$ cat src/rtl/uart_sync_fifo_pkg.sv
// Shared types and default sizing for the UART byte-buffer family
// (uart_rx, uart_tx, uart_sync_fifo).
package uart_fifo_pkg;

  typedef enum logic {
    FIFO_STD  = 1'b0,
    FIFO_FWFT = 1'b1
  } fifo_mode_e;

  localparam int UART_DATA_W     = 8;
  localparam int UART_FIFO_DEPTH = 16;

endpackage

$ cat src/rtl/uart_sync_fifo_if.sv
// Host/UART side handshake bundle for uart_sync_fifo: write/read requests,
// data, occupancy and status flags.
interface uart_sync_fifo_if
  import uart_fifo_pkg::*;
#(
  parameter int DATA_W = UART_DATA_W,
  parameter int DEPTH  = UART_FIFO_DEPTH
);
  localparam int AW = $clog2(DEPTH);

  logic              wr_en;
  logic [DATA_W-1:0] data_in;
  logic              rd_en;
  logic              clr_err;
  logic [DATA_W-1:0] data_out;
  logic              data_valid;
  logic              empty;
  logic              full;
  logic              almost_full;
  logic              almost_empty;
  logic [AW:0]       count;
  logic              overflow;
  logic              underflow;

  modport master (
    output wr_en, data_in, rd_en, clr_err,
    input  data_out, data_valid, empty, full, almost_full, almost_empty,
           count, overflow, underflow
  );

  modport slave (
    input  wr_en, data_in, rd_en, clr_err,
    output data_out, data_valid, empty, full, almost_full, almost_empty,
           count, overflow, underflow
  );

endinterface

$ cat src/rtl/uart_sync_fifo_dpram.sv
// DEPTH x DATA_W storage: one synchronous write port, one asynchronous read
// port, contents deliberately not reset.
module fifo_dpram #(
  parameter int DATA_W = 8,
  parameter int DEPTH  = 16
) (
  input  logic                     clk,
  input  logic                     wr_en,
  input  logic [$clog2(DEPTH)-1:0] wr_addr,
  input  logic [DATA_W-1:0]        wr_data,
  input  logic [$clog2(DEPTH)-1:0] rd_addr,
  output logic [DATA_W-1:0]        rd_data
);

  logic [DATA_W-1:0] mem [DEPTH];

  always_ff @(posedge clk) begin
    if (wr_en) mem[wr_addr] <= wr_data;
  end

  assign rd_data = mem[rd_addr];

endmodule

$ cat src/rtl/uart_sync_fifo.sv
// Single-clock byte FIFO with occupancy count, almost-full/empty thresholds,
// sticky overflow/underflow flags and optional first-word-fall-through reads.
module uart_sync_fifo
  import uart_fifo_pkg::*;
#(
  parameter int DATA_W     = UART_DATA_W,
  parameter int DEPTH      = UART_FIFO_DEPTH,
  parameter int AFULL_LVL  = 12,
  parameter int AEMPTY_LVL = 2,
  parameter int FWFT       = 0
) (
  input  logic                clk,
  input  logic                rst,
  uart_sync_fifo_if.slave     bus
);

  localparam int          AW       = $clog2(DEPTH);
  localparam fifo_mode_e  MODE     = (FWFT != 0) ? FIFO_FWFT : FIFO_STD;
  localparam logic [AW:0] DEPTH_C  = (AW+1)'(DEPTH);
  localparam logic [AW:0] AFULL_C  = (AW+1)'(AFULL_LVL);
  localparam logic [AW:0] AEMPTY_C = (AW+1)'(AEMPTY_LVL);
  localparam logic [AW:0] CNT_ONE  = (AW+1)'(1);
  localparam logic [AW-1:0] PTR_ONE = AW'(1);

  if (DEPTH < 4 || (DEPTH & (DEPTH - 1)) != 0) begin : g_bad_depth
    $error("uart_sync_fifo: DEPTH must be a power of 2 and >= 4");
  end
  if (!(AEMPTY_LVL < AFULL_LVL && AFULL_LVL <= DEPTH)) begin : g_bad_lvl
    $error("uart_sync_fifo: need AEMPTY_LVL < AFULL_LVL <= DEPTH");
  end

  logic [AW-1:0]     rd_ptr, wr_ptr;
  logic [AW:0]       count, count_next;
  logic              empty_q, full_q, afull_q, aempty_q;
  logic              ovf_q, unf_q, valid_q;
  logic [DATA_W-1:0] dout_q, rd_data;
  logic              rd_acc, wr_acc;

  // A write into a full FIFO is still accepted when a pop frees a slot this edge.
  always_comb begin
    rd_acc     = bus.rd_en & ~empty_q;
    wr_acc     = bus.wr_en & (~full_q | rd_acc);
    count_next = count;
    if (wr_acc && !rd_acc)      count_next = count + CNT_ONE;
    else if (!wr_acc && rd_acc) count_next = count - CNT_ONE;
  end

  fifo_dpram #(.DATA_W(DATA_W), .DEPTH(DEPTH)) u_mem (
    .clk     (clk),
    .wr_en   (wr_acc & ~rst),
    .wr_addr (wr_ptr),
    .wr_data (bus.data_in),
    .rd_addr (rd_ptr),
    .rd_data (rd_data)
  );

  always_ff @(posedge clk) begin
    if (rst) begin
      rd_ptr   <= '0;
      wr_ptr   <= '0;
      count    <= '0;
      empty_q  <= 1'b1;
      full_q   <= 1'b0;
      afull_q  <= 1'b0;
      aempty_q <= 1'b1;
      ovf_q    <= 1'b0;
      unf_q    <= 1'b0;
      valid_q  <= 1'b0;
      dout_q   <= '0;
    end else begin
      if (wr_acc) wr_ptr <= wr_ptr + PTR_ONE;
      if (rd_acc) begin
        rd_ptr <= rd_ptr + PTR_ONE;
        dout_q <= rd_data;
      end
      valid_q  <= rd_acc;
      count    <= count_next;
      empty_q  <= (count_next == '0);
      full_q   <= (count_next == DEPTH_C);
      afull_q  <= (count_next >= AFULL_C);
      aempty_q <= (count_next <= AEMPTY_C);
      // A new error in the same cycle as clr_err keeps the flag set.
      ovf_q    <= (bus.wr_en & ~wr_acc) | (ovf_q & ~bus.clr_err);
      unf_q    <= (bus.rd_en & empty_q) | (unf_q & ~bus.clr_err);
    end
  end

  assign bus.data_out     = (MODE == FIFO_FWFT) ? rd_data  : dout_q;
  assign bus.data_valid   = (MODE == FIFO_FWFT) ? ~empty_q : valid_q;
  assign bus.empty        = empty_q;
  assign bus.full         = full_q;
  assign bus.almost_full  = afull_q;
  assign bus.almost_empty = aempty_q;
  assign bus.count        = count;
  assign bus.overflow     = ovf_q;
  assign bus.underflow    = unf_q;

endmodule
$ cat src/flat_wrapper.sv
// flat-port wrapper written by rule: the top's interface ports become plain ports
module uart_sync_fifo_flat import uart_fifo_pkg::*;
#(
  parameter int DATA_W     = UART_DATA_W,
  parameter int DEPTH      = UART_FIFO_DEPTH,
  parameter int AFULL_LVL  = 12,
  parameter int AEMPTY_LVL = 2,
  parameter int FWFT       = 0
)
  (clk, rst, bus_wr_en, bus_data_in, bus_rd_en, bus_clr_err, bus_data_out, bus_data_valid, bus_empty, bus_full, bus_almost_full, bus_almost_empty, bus_count, bus_overflow, bus_underflow);
  uart_sync_fifo_if #(.DATA_W(DATA_W), .DEPTH(DEPTH)) bus_i ();
  input  logic clk;
  input  logic rst;
  input wire logic [$bits(bus_i.wr_en)-1:0] bus_wr_en;
  input wire logic [$bits(bus_i.data_in)-1:0] bus_data_in;
  input wire logic [$bits(bus_i.rd_en)-1:0] bus_rd_en;
  input wire logic [$bits(bus_i.clr_err)-1:0] bus_clr_err;
  output wire logic [$bits(bus_i.data_out)-1:0] bus_data_out;
  output wire logic [$bits(bus_i.data_valid)-1:0] bus_data_valid;
  output wire logic [$bits(bus_i.empty)-1:0] bus_empty;
  output wire logic [$bits(bus_i.full)-1:0] bus_full;
  output wire logic [$bits(bus_i.almost_full)-1:0] bus_almost_full;
  output wire logic [$bits(bus_i.almost_empty)-1:0] bus_almost_empty;
  output wire logic [$bits(bus_i.count)-1:0] bus_count;
  output wire logic [$bits(bus_i.overflow)-1:0] bus_overflow;
  output wire logic [$bits(bus_i.underflow)-1:0] bus_underflow;
  assign bus_i.wr_en = bus_wr_en;
  assign bus_i.data_in = bus_data_in;
  assign bus_i.rd_en = bus_rd_en;
  assign bus_i.clr_err = bus_clr_err;
  assign bus_data_out = bus_i.data_out;
  assign bus_data_valid = bus_i.data_valid;
  assign bus_empty = bus_i.empty;
  assign bus_full = bus_i.full;
  assign bus_almost_full = bus_i.almost_full;
  assign bus_almost_empty = bus_i.almost_empty;
  assign bus_count = bus_i.count;
  assign bus_overflow = bus_i.overflow;
  assign bus_underflow = bus_i.underflow;
  uart_sync_fifo #(.DATA_W(DATA_W), .DEPTH(DEPTH), .AFULL_LVL(AFULL_LVL), .AEMPTY_LVL(AEMPTY_LVL), .FWFT(FWFT)) u_core (.clk(clk), .rst(rst), .bus(bus_i));
endmodule
$ cat config.mk
export PLATFORM = ihp-sg13g2
export DESIGN_NAME = uart_sync_fifo_flat
export DESIGN_NICKNAME = d
export VERILOG_FILES = /design/src/rtl/uart_sync_fifo_pkg.sv /design/src/rtl/uart_sync_fifo_if.sv /design/src/rtl/uart_sync_fifo_dpram.sv /design/src/rtl/uart_sync_fifo.sv /design/src/flat_wrapper.sv
export SDC_FILE = /design/constraint.sdc
export NUM_CORES = 1
export LEC_CHECK = 0
export BUFFER_PORTS_ARGS = -buffer_cell sg13g2_buf_4
export CORE_UTILIZATION = 50
export DETAILED_ROUTE_END_ITERATION = 8
export PLACE_DENSITY = 0.66
export SLEW_MARGIN = 20
export SYNTH_ARGS = -nofsm -noshare
export SYNTH_HDL_FRONTEND = slang
export SYNTH_HIERARCHICAL = 1
export SYNTH_SLANG_ARGS = --single-unit
$ cat constraint.sdc
create_clock -name clk -period 2 [get_ports clk]
set_clock_uncertainty 0.1 [all_clocks]
set_input_delay 0 -clock clk [delete_from_list [all_inputs] [get_ports clk]]
set_output_delay 0 -clock clk [all_outputs]
set_load 0.02 [all_outputs]
After elaboration in Yosys (flattened, before gate mapping):

Memory sizes are Yosys's and may differ from the RTL's. A register that Yosys moved wholly into a read port is not among the register bits.
Index checks and enable logic that the tools add are counted.
Widths: inputs -> output; s select.

* add/subtract/negate cells: 4
* $mul: 0
* divide/modulo/power cells: 0
* magnitude comparators: 2
* equal/unequal tests: 1
* shift-type cells: 0
* muxes and demuxes: 4
* bitwise operators: 15
* reduce and logical (&&, ||, !) cells: 5

Operators with widths (count)
* $mux 5: 2
* $add 4x1->4 const B: 2
* $and 1x1->1: 7
* $add 5x1->5 const B: 1
* $eq 5x5->1 const B: 1
* $ge 5x4->1 const B: 1
* $le 5x2->1 const B: 1
* $logic_not 5->1: 1
* $not 1->1: 5
* $sub 5x1->5 const B: 1
* $or 1x1->1: 3
* $logic_and 1x1->1: 2
* $logic_not 1->1: 2
* $mux 1: 2

* register bits: 20
* bits in latches: 0
* bits in writable memories: 128
* memory bits (read-only): 0
* bits of input ports: 13
* output and inout bits: 20
* logic and storage cells: 42
* memories kept: 1

Memory list
* u_core.u_mem.mem: words 16, width 8, read ports 1, clocked after Yosys merged registers in 1, write ports 1, line uart_sync_fifo_dpram.sv:15 `logic [DATA_W-1:0] mem [DEPTH];`

Longest topological paths before layout:

Gate-level depths: netlist of the first run.

* depth after elaboration: 9
* gate-level depth with buffers: 8
* mapped depth without buffers: 6

By module:

The synthesis of the first run kept the hierarchy.

By module, submodules not included
* fifo_dpram: instances 1, cells each 386, area each 10927.5 um2, seq. area each 6270.6 um2
* uart_sync_fifo: instances 1, cells each 136, area each 2376.7 um2, seq. area each 1371.7 um2

Worst setup path before layout of the first run:

OpenSTA, ideal clock, no wires.

* path kind: register -> register
* start point: reg u_core.empty_q, in the netlist u_core/bus.empty
* end point: mem u_core.u_mem.mem[10][0]
* library setup time: 0.123 ns
* arrival time: 1.293 ns
* data required time: 1.777 ns
* path slack: 0.483 ns
* cell stages (with the launch flop): 9
* path buffers: 2
* clock period less this slack: 1.517 ns
* cells stage by stage: dfrbpq_1 nand2b_1 buf_2 a21oi_1 and2_1 nand3b_1 nor2_1 buf_8 mux2_2

* cells in the longest elaborated chain, start to end: 7

Ends and longest elaborated chain
* start, declared: line uart_sync_fifo.sv:34 `logic empty_q, full_q, afull_q, aempty_q;`
* start signal, assigned: line uart_sync_fifo.sv:78 `empty_q <= (count_next == '0);`
* $not 1->1
* $and 1x1->1: line uart_sync_fifo.sv:41 `rd_acc = bus.rd_en & ~empty_q;`
* $or 1x1->1: line uart_sync_fifo.sv:42 `wr_acc = bus.wr_en & (~full_q | rd_acc);`
* $and 1x1->1: line uart_sync_fifo.sv:42
* $and 1x1->1: line uart_sync_fifo.sv:50 `.wr_en (wr_acc & ~rst),`
* $mux 1: line uart_sync_fifo_dpram.sv:18 `if (wr_en) mem[wr_addr] <= wr_data;`
* $mux 1 (not written as such): line uart_sync_fifo_dpram.sv:18
* end, declared: line uart_sync_fifo_dpram.sv:15

Every way passes these cells.

Worst setup path after layout of the first run:

* start point: reg u_core.empty_q, in the netlist u_core/bus.empty
* end point: mem u_core.u_mem.mem[13][3]

The elaborated chain is that of the path after synthesis.

==> results of run 1 <==
## layout make-up
type                    instances  area, um2  area share, %
repair buffers                100       1150           7.01
multi-input cells             307       4970           30.2
clock inverters                 4       21.8          0.132
inverters                       5       27.2          0.165
tie cells                     156       1130           6.88
clock buffers                  49       1500           9.14
flip-flops and latches        156       7640           46.5
## power groups by stage
stage | sequential (W) | clock, W | combinational [W]
2_1_floorplan | 0.00475 | 0 | 0.000507
3_3_place_gp | 0.00477 | 0 | 0.000719
4_1_cts | 0.00474 | 0.00346 | 0.000754
5_1_grt | 0.00476 | 0.00361 | 0.000820
3_5_place_dp | 0.00477 | 0 | 0.000726
6_report | 0.00474 | 0.00343 | 0.000746
## cells by family (layout without fill, tap and decap cells)
logic type                count (synthesis)  after routing  share of synthesized area [%]
muxes                                   162            162                           27.0
DFF                                     156            156                           57.4
and+or+nand+nor                          96             96                           6.22
buffers and inverters                    57            158                           5.10
AOI/OAI and AO/OA                        38             38                           2.91
xor gates and xnor gates                 11             11                           1.20
other                                     2            156                          0.109
## Yosys cell counts (all sizes together) (3+ instances only)
cell type  number  area share (%)
nand4           4            0.33
nand2b          4            0.27
a21oi          15             1.0
mux4           32             9.2
and2            5            0.34
nor4            3            0.25
nor2           27             1.5
nand2          29             1.6
inv             5            0.20
mux2          130              18
xnor2           5            0.55
xor2            6            0.65
nor2b           7            0.53
a22oi          20             1.6
nor3            8            0.71
buf            52             4.9
dfrbpq        156              57
nand3           5            0.34
## worst register-to-register path: cells and delay by family (launching register included)
family | cells | stage delay (ns)
AO/OA/AOI/OAI | 1 | 0.13
buffers and inverters | 1 | 0.27
flip-flops | 1 | 0.21
multiplexers | 1 | 0.23
AND/OR/NAND/NOR | 4 | 0.62
## path summary, 6_finish.rpt
kind	slack (ns)	endpoint	cells after the start
max	0.31	u_core/u_mem/mem[13][3]	7
min	0.12	u_core/u_mem/mem[3][7]	3
max reg2reg	0.31	u_core/u_mem/mem[13][3]	7
min reg2reg	0.20	u_core/bus.data_out[6]	2
## through the flow
step,util [%],power (W)
final,63.7,0.00891
after global routing,63.7,0.00918
after CTS,63.7,0.00896
after detailed placement,56.8,0.00550
after global placement,56.8,0.00548
after floorplan,-,0.00526
## flip-flops by register name (all words and copies together) (netlist names)
| name | count |
|---|---|
| u_core/bus.almost_empty | 1 |
| u_core/bus.almost_full | 1 |
| u_core/bus.count | 5 |
| u_core/bus.data_out | 8 |
| u_core/bus.data_valid | 1 |
| u_core/bus.empty | 1 |
| u_core/bus.full | 1 |
| u_core/bus.overflow | 1 |
| u_core/bus.underflow | 1 |
| u_core/rd_ptr | 4 |
| u_core/u_mem/mem | 128 |
| u_core/wr_ptr | 4 |
## what timing repair did
item / in CTS / in global routing
hold endpoints to repair: 117 / 0
hold buffers: 15 / 0
setup buffers: 0 / 0
## per-layer routing
layer / wire length (um) / global-route usage (%)
Metal5: 18 / 0
Metal4: 568 / 0
Metal3: 10100 / 12.7
Metal2: 11600 / 19.3
==> results.sh, run 1 <==
export IMPL_outcome="finished, violations left"
export IMPL_violations="max-fanout violations"
export IMPL_fin_tns_setup_ns=0
export IMPL_end_kind="register"
export IMPL_r2r_start="u_core/bus.empty"
export IMPL_worst_path_max_delay_cell="buf_1"
export IMPL_final_cells=777
export IMPL_synth_area_per_cell_um2=25.5
export IMPL_finalSetupViolations=0
export IMPL_slowest_delay_ns=0.27
export IMPL_fin_crit_sh_pct=84.5
export IMPL_fin_ws_ns=0.311
export IMPL_path_clk_slew_ns=0.03
export IMPL_die_area_um2=39300
export IMPL_slew_viol_final=0
export IMPL_nets=788
export IMPL_grt_pass1_wl_um=34600
export IMPL_grt_pass1_vias=4892
export IMPL_hpwl_um=16300
export IMPL_dp_slack_ns=0.309
export IMPL_viasPerCell=5.79
export IMPL_cts_tree="done"
export IMPL_min_period_ns=1.69
export IMPL_startpoint="u_core/bus.empty"
export IMPL_antenna_found_initial=0
export IMPL_cts_buffers=49
export IMPL_dp_cells=709
export IMPL_ys_types=30
export IMPL_port_buffers=32
export IMPL_cp_data_arrival_time_ns=1.84
export IMPL_path_delay_family="simple AND/OR/NAND/NOR gates"
export IMPL_drv_fanout=1
export IMPL_power_switching_w=0.00150
export IMPL_fmax_ghz=0.592
export IMPL_grt_max_degree=17
export IMPL_swShare_pct=16.9
export IMPL_drt_iter0_drc=203
export IMPL_finalHoldViolations=0
export IMPL_core_area_um2=25800
export IMPL_mostFrequentLayoutCells="dfrbpq_1, tiehi, mux2_1, buf_1, buf_8"
export IMPL_clk_latency_ns=0.37
export IMPL_start_kind="register"
export IMPL_firstDrtPassIters=4
export IMPL_cellLeakagePower_nw=711
export IMPL_relSlewSlack_pct=80.4
export IMPL_clkPwrFrac_pct=38.5
export IMPL_drive_above_1_share_pct=13.6
export IMPL_whs_ns=0.119
export IMPL_vias=4502
export IMPL_start_util_pct=51.5
export IMPL_crit_fanout=8
export IMPL_seqPwrFrac_pct=53.2
export IMPL_crit_path_cell_trace="nand2b_1 -> a21oi_1 -> and2_1 -> nand3b_1 -> nor2_1 -> buf_1 -> mux2_1"
export IMPL_finalInstanceArea_um2=16500
export IMPL_htree_num_levels=5
export IMPL_min_path_type="primary input to register"
export IMPL_required_ns=2.15
export IMPL_numClockSinks=156
export IMPL_dpl_cell_area_um2=14700
export IMPL_gp_congestion=0.447
export IMPL_postCtsResizedCells=0
export IMPL_rsz0062_at_grt="false"
export IMPL_internal_power_w=0.00740
export IMPL_synth_cells=522
export IMPL_rows=42
export IMPL_min_from="bus_data_in[7]"
export IMPL_remaining_drc_errors=0
export IMPL_final_antenna_net_count=0
export IMPL_power_frac_comb_pct=8.4
export IMPL_clockRootBuffer="buf_8"
export IMPL_tapCellCount=0
export IMPL_criticalPathCategory="register to register"
export IMPL_die_w_um=198
export IMPL_vdd_ir_drop_worst_mv=18.5
export IMPL_fillers=1168
export IMPL_antennaDiodeCount=0
export IMPL_cts_path_max_buffers=3
export IMPL_yosysSeqAreaShare_pct=57.4
export IMPL_powerDensity_nw_per_um2=542
export IMPL_grt_usage_pct=7.84
export IMPL_synth_seq_cells=156
export IMPL_syn_to_final_growth_pct=23.6
export IMPL_cp_num_buf_inv=1
export IMPL_synthFlopType="dfrbpq_1"
export IMPL_tightest_slew_ns=0.492
export IMPL_syn_area_um2=13300
export IMPL_overflow=0
export IMPL_yosysWarnings=5
export IMPL_ios=33
export IMPL_drt_wl_total_um=22200
export IMPL_cap_violations=0
export IMPL_die_h_um=198
export IMPL_wl_per_cell_um=28.6
No activity file was read; power rests on OpenSTA's default activity.
==> run 2, diff against run 1 <==
ABC_AREA = 1   (was default)
PLACE_DENSITY = 0.65   (was 0.66)
clock period = 1.7 ns   (was 2 ns; I/O delays follow)
==> run 2 against run 1 <==
The flow still finishes with violations (max-fanout violations). Utilization shrank 0.39 points. Worst hold slack lost 0.050 ns. Clock-buffer cell count is the same. Synthesized cell count grew 78%. Sequential share of layout area shrank 3.1 points. Sequential power grew 16%. Combinational power grew 28%. Wire length grew 22%. Via count grew 47%. Final area grew 7.2%. Area after synthesis grew 6.2%. Non-clock buffer count grew 46. Largest cell class unchanged. Largest power group unchanged. Highest routed layer unchanged.
==> results.sh, run 2 <==
export IMPL_drt_iter0_drc=319
export IMPL_cts_tree="done"
export IMPL_viasPerCell=5.38
export IMPL_whs_ns=0.0693
export IMPL_path_clk_slew_ns=0.02
export IMPL_start_kind="register"
export IMPL_syn_to_final_growth_pct=24.9
export IMPL_finalInstanceArea_um2=17600
export IMPL_nets=1239
export IMPL_powerDensity_nw_per_um2=595
export IMPL_grt_max_degree=17
export IMPL_antennaDiodeCount=0
export IMPL_min_period_ns=1.58
export IMPL_syn_area_um2=14100
export IMPL_final_cells=1228
export IMPL_yosysWarnings=5
export IMPL_top_register="u_core/u_mem/mem"
export IMPL_ios=33
export IMPL_drv_fanout=1
export IMPL_min_path_type="primary input to register"
export IMPL_wl_per_cell_um=22.1
export IMPL_synth_top_area_cell="dfrbpq_1"
export IMPL_required_ns=1.84
export IMPL_cp_data_arrival_time_ns=1.72
export IMPL_slew_viol_final=0
export IMPL_synth_top_cell_area_share_pct=54.1
export IMPL_mostFrequentLayoutCells="nand2_1, dfrbpq_1, tiehi, o21ai_1, nand3_1"
export IMPL_start_util_pct=50.7
export IMPL_dpl_cell_area_um2=15900
export IMPL_tapCellCount=0
export IMPL_synthFlopType="dfrbpq_1"
export IMPL_final_common_cell="nand2_1"
export IMPL_largest_register_ffs=128
export IMPL_yosysMostFrequentCell="nand2_1"
export IMPL_hpwl_um=20700
export IMPL_criticalPathCategory="register to register"
export IMPL_ys_types=27
export IMPL_fmax_ghz=0.632
export IMPL_numClockSinks=156
export IMPL_synth_seq_cells=156
export IMPL_synth_area_per_cell_um2=15.2
export IMPL_overflow=0
export IMPL_vias=6601
export IMPL_gp_congestion=0.491
export IMPL_rsz0062_at_grt="false"
export IMPL_die_h_um=203
export IMPL_vdd_ir_drop_worst_mv=17.8
export IMPL_die_w_um=203
export IMPL_fin_tns_setup_ns=0
export IMPL_cap_violations=0
export IMPL_clk_latency_ns=0.38
export IMPL_cts_buffers=49
export IMPL_violations="max-fanout violations"
export IMPL_drive_above_1_share_pct=11.2
export IMPL_postCtsSetupBuffers=0
export IMPL_clockRootBuffer="buf_8"
export IMPL_end_kind="register"
export IMPL_yosysSeqAreaShare_pct=54.1
export IMPL_outcome="finished, violations left"
export IMPL_antenna_found_initial=0
export IMPL_firstDrtPassIters=7
export IMPL_port_buffers=32
export IMPL_synth_top_cells_by_area="dfrbpq_1, nand2_1, o21ai_1"
export IMPL_grt_pass1_wl_um=42900
export IMPL_synth_cells=930
export IMPL_p_total_w=0.0105
export IMPL_htree_num_levels=5
export IMPL_rows=44
export IMPL_final_antenna_net_count=0
export IMPL_grt_usage_pct=9.06
export IMPL_die_area_um2=41200
export IMPL_core_area_um2=27900
export IMPL_dp_cells=1162
export IMPL_tightest_slew_ns=0.307
export IMPL_remaining_drc_errors=0
export IMPL_cts_path_max_buffers=3
export IMPL_crit_fanout=8
export IMPL_synthTopCellsByCount="nand2_1, dfrbpq_1, o21ai_1"
export IMPL_finalHoldViolations=0
export IMPL_fin_crit_sh_pct=93.1
export IMPL_grt_pass1_vias=6718
export IMPL_finalSetupViolations=0
export IMPL_drt_wl_total_um=27200
export IMPL_cellLeakagePower_nw=738
export IMPL_relSlewSlack_pct=87.7
-- run 2: kinds of logic (layout without fill, tap and decap cells) --
group | after synthesis | count (layout) | synth area share, %
AO/OA/AOI/OAI | 172 | 172 | 11.1
XOR/XNOR | 2 | 2 | 0.206
buffers and inverters | 136 | 280 | 7.80
flip-flops | 156 | 156 | 54.1
other | 2 | 156 | 0.103
AND/OR/NAND/NOR | 462 | 462 | 26.7
-- run 2: worst max-delay path, cell delays in order (launching register included) --
cell and delay, ns:
dfrbpq_1 0.21, inv_2 0.04, nand2_2 0.06, a21oi_1 0.12, and2_1 0.17, nand3_1 0.25, nand2b_1 0.22, buf_1 0.18
o21ai_1 0.10
-- run 2: repair_timing --
action | 4_1_cts | 5_1_grt
resized for setup | 0 | 1
endpoints found under the hold margin | 66 | 0
endpoints found under the setup margin | 0 | 1
hold buffers | 13 | 0
-- run 2: through the flow --
| step | utilization [%] | worst slack [ns] |
|---|---|---|
| floorplan | - | 0.351 |
| global placement | 57.0 | 0.187 |
| detailed placement | 57.0 | 0.130 |
| CTS | 63.3 | 0.0970 |
| global route | 63.3 | 0.00787 |
| finish | 63.3 | 0.117 |
-- run 2: where the power goes --
part           internal (W)  switching [W]
Sequential          0.00536       0.000119
Clock               0.00280        0.00126
Combinational      0.000395       0.000558
Total               0.00855        0.00194
-- run 2: path summary, 6_finish.rpt --
kind,slack (ns),cells after the start,from,end
hold / removal,0.07,3,rst,u_core/bus.underflow
setup reg to reg,0.12,8,u_core/bus.empty,u_core/u_mem/mem[1][5]
hold reg to reg,0.18,2,u_core/u_mem/mem[6][5],u_core/u_mem/mem[6][5]
setup / recovery,0.12,8,u_core/bus.empty,u_core/u_mem/mem[1][5]
-- run 2: routing by layer --
layer | GRT usage (%) | share of wire, % | up-vias | wire length, um
Metal5 | 0 | 0.18 | - | 49
Metal2 | 21.2 | 49 | 2924 | 13200
Metal3 | 15.6 | 48 | 123 | 13100
Metal1 | - | - | 3550 | -
Metal4 | 0 | 3.0 | 4 | 810
-- run 2: final cells by class --
class                           instances  area [um2]
Fill cell                            1458       10200
Sequential cell                       156        7640
Multi-Input combinational cell        636        5370
Clock buffer                           49        1500
Timing Repair Buffer                  146        1500
Tie cell                              156        1130
Inverter                               81         461
Clock inverter                          4        21.8
==> run 3, diff against run 2 <==
PLACE_DENSITY = 0.68   (was 0.65)
clock period = 1.45 ns   (was 1.7 ns; I/O delays follow)
==> run 3 against run 2 <==
The flow still finishes with violations (max-fanout violations). Worst setup slack worse by 0.042 ns. Sequential share of layout area down 0.50 points. Sequential cell count unchanged. Critical path depth increased by 3. Fmax rose by 15%. Clock power up 16%. Power increased by 17%. Worst hold slack gained 0.0080 ns. First-iteration DRC count up 31%. Register-to-register slack got worse by 0.04 ns. Die area unchanged. Clock-buffer cell count did not move. Largest cell class unchanged.
==> results.sh, run 3 (synthesis gave the netlist of run 2 again) <==
export IMPL_worstHoldPathCells=4
export IMPL_ios=33
export IMPL_htree_num_levels=5
export IMPL_p_total_w=0.0123
export IMPL_antenna_found_initial=0
export IMPL_mostFrequentLayoutCells="nand2_1, tiehi, dfrbpq_1, o21ai_1, nand3_1"
export IMPL_timing_rr_end="u_core/bus.data_out[3]"
export IMPL_grt_usage_pct=9.21
export IMPL_antennaDiodeCount=0
export IMPL_finalInstanceArea_um2=17800
export IMPL_hpwl_um=20700
export IMPL_grt_pass1_wl_um=43400
export IMPL_rows=44
export IMPL_cts_path_max_buffers=3
export IMPL_finalSetupViolations=0
export IMPL_min_from="bus_data_in[2]"
export IMPL_final_util_pct=64.0
export IMPL_r2r_setup_slack_ns=0.08
export IMPL_overflow=0
export IMPL_grt_max_degree=17
export IMPL_firstDrtPassIters=4
export IMPL_fin_tns_setup_ns=0
export IMPL_die_h_um=203
export IMPL_fin_crit_sh_pct=94.8
export IMPL_min_delay_worst_endpoint="u_core/u_mem/mem[5][2]"
export IMPL_cap_violations=0
export IMPL_fmax_ghz=0.728
export IMPL_final_common_cell="nand2_1"
export IMPL_slew_viol_final=0
export IMPL_criticalPathCategory="register to register"
export IMPL_path_clk_slew_ns=0.02
export IMPL_powerDensity_nw_per_um2=689
export IMPL_nets=1243
export IMPL_grt_pass1_vias=6764
export IMPL_wl_per_cell_um=22.3
export IMPL_cellLeakagePower_nw=736
export IMPL_remaining_drc_errors=0
export IMPL_dpl_cell_area_um2=16000
export IMPL_start_util_pct=50.7
export IMPL_final_antenna_net_count=0
export IMPL_top_register="u_core/u_mem/mem"
export IMPL_drt_wl_total_um=27500
export IMPL_required_ns=1.59
export IMPL_violations="max-fanout violations"
export IMPL_core_area_um2=27900
export IMPL_rsz0062_at_grt="true"
export IMPL_reg2regPathDepth=11
export IMPL_r2r_start="u_core/rd_ptr[2]"
export IMPL_numClockSinks=156
export IMPL_drive_above_1_share_pct=13.9
export IMPL_end_kind="register"
export IMPL_clk_latency_ns=0.37
export IMPL_syn_to_final_growth_pct=26.3
export IMPL_vias=6646
export IMPL_drt_iter0_drc=419
export IMPL_outcome="finished, violations left"
export IMPL_crit_fanout=8
export IMPL_tightest_slew_ns=0.252
export IMPL_die_area_um2=41200
export IMPL_clockRootBuffer="buf_8"
export IMPL_cts_buffers=49
export IMPL_cts_tree="done"
export IMPL_die_w_um=203
export IMPL_relSlewSlack_pct=89.9
export IMPL_min_path_type="primary input to register"
export IMPL_viasPerCell=5.39
export IMPL_drv_fanout=1
export IMPL_tapCellCount=0
export IMPL_cp_data_arrival_time_ns=1.52
export IMPL_min_period_ns=1.37
export IMPL_port_buffers=32
export IMPL_largest_register_ffs=128
export IMPL_gp_congestion=0.485
export IMPL_vdd_ir_drop_worst_mv=37.9
export IMPL_start_kind="register"
export IMPL_finalHoldViolations=0
## run 3: per-layer routing
layer | routed length [um] | global-route usage, % | vias to the layer above
Metal2 | 14300 | 22.9 | 2967
Metal1 | - | - | 3558
Metal3 | 12400 | 14.8 | 121
Metal5 | 0 | 0 | -
Metal4 | 792 | 0 | 0
## run 3: stage by stage
step / hold slack [ns] / instances / setup slack, ns
finish: 0.0772 / 1232 / 0.0754
detailed placement: 0.0696 / 1163 / -0.0361
floorplan: -0.0413 / 1084 / 0.101
global route: 0.0616 / 1232 / -0.00809
global placement: 0.0679 / 1163 / 0.0385
CTS: 0.0525 / 1230 / 0.0196
## run 3: repair_timing
item,CTS,global route
gates resized for setup,0,15
setup buffers,1,2
cloned,0,0
hold buffers,13,0
pin swaps,1,2
endpoints found under the hold margin,86,0
endpoints found under the setup margin,6,66
## run 3: critical path, stage by stage, from the launching register on
cell and delay (ns):
dfrbpq_2 0.21, buf_8 0.10, buf_8 0.09, buf_2 0.14
nand2_1 0.07, o21ai_1 0.06, nand2_1 0.10, nand3_1 0.06
nand3_1 0.08, nand2_1 0.08, o21ai_1 0.09, a21oi_1 0.07
## run 3: final cells by class
class                      instances  area (um2)
fill                            1424       10000
sequential                       156        7640
multi-input combinational        636        5370
timing repair buffer             150        1710
clock buffer                      49        1500
tie                              156        1130
inverter                          81         464
clock inverter                     4        21.8
## run 3: power by group
part,internal [W],switching [W]
registers,0.00628,0.000130
logic,0.000494,0.000663
clock network,0.00328,0.00144
## run 3: worst max path at each step
stage	from	end	slack, ns	cells after the start
after floorplan	u_core/bus.empty	u_core/u_mem/mem[9][3]	0.10	10
after global placement	u_core/bus.empty	u_core/u_mem/mem[9][0]	0.04	10
after detailed placement	u_core/bus.empty	u_core/u_mem/mem[9][0]	-0.04	10
after CTS	u_core/bus.empty	u_core/u_mem/mem[9][0]	0.02	10
after global routing	u_core/bus.empty	u_core/u_mem/mem[9][0]	-0.008	10
final	u_core/rd_ptr[2]	u_core/bus.data_out[3]	0.08	11
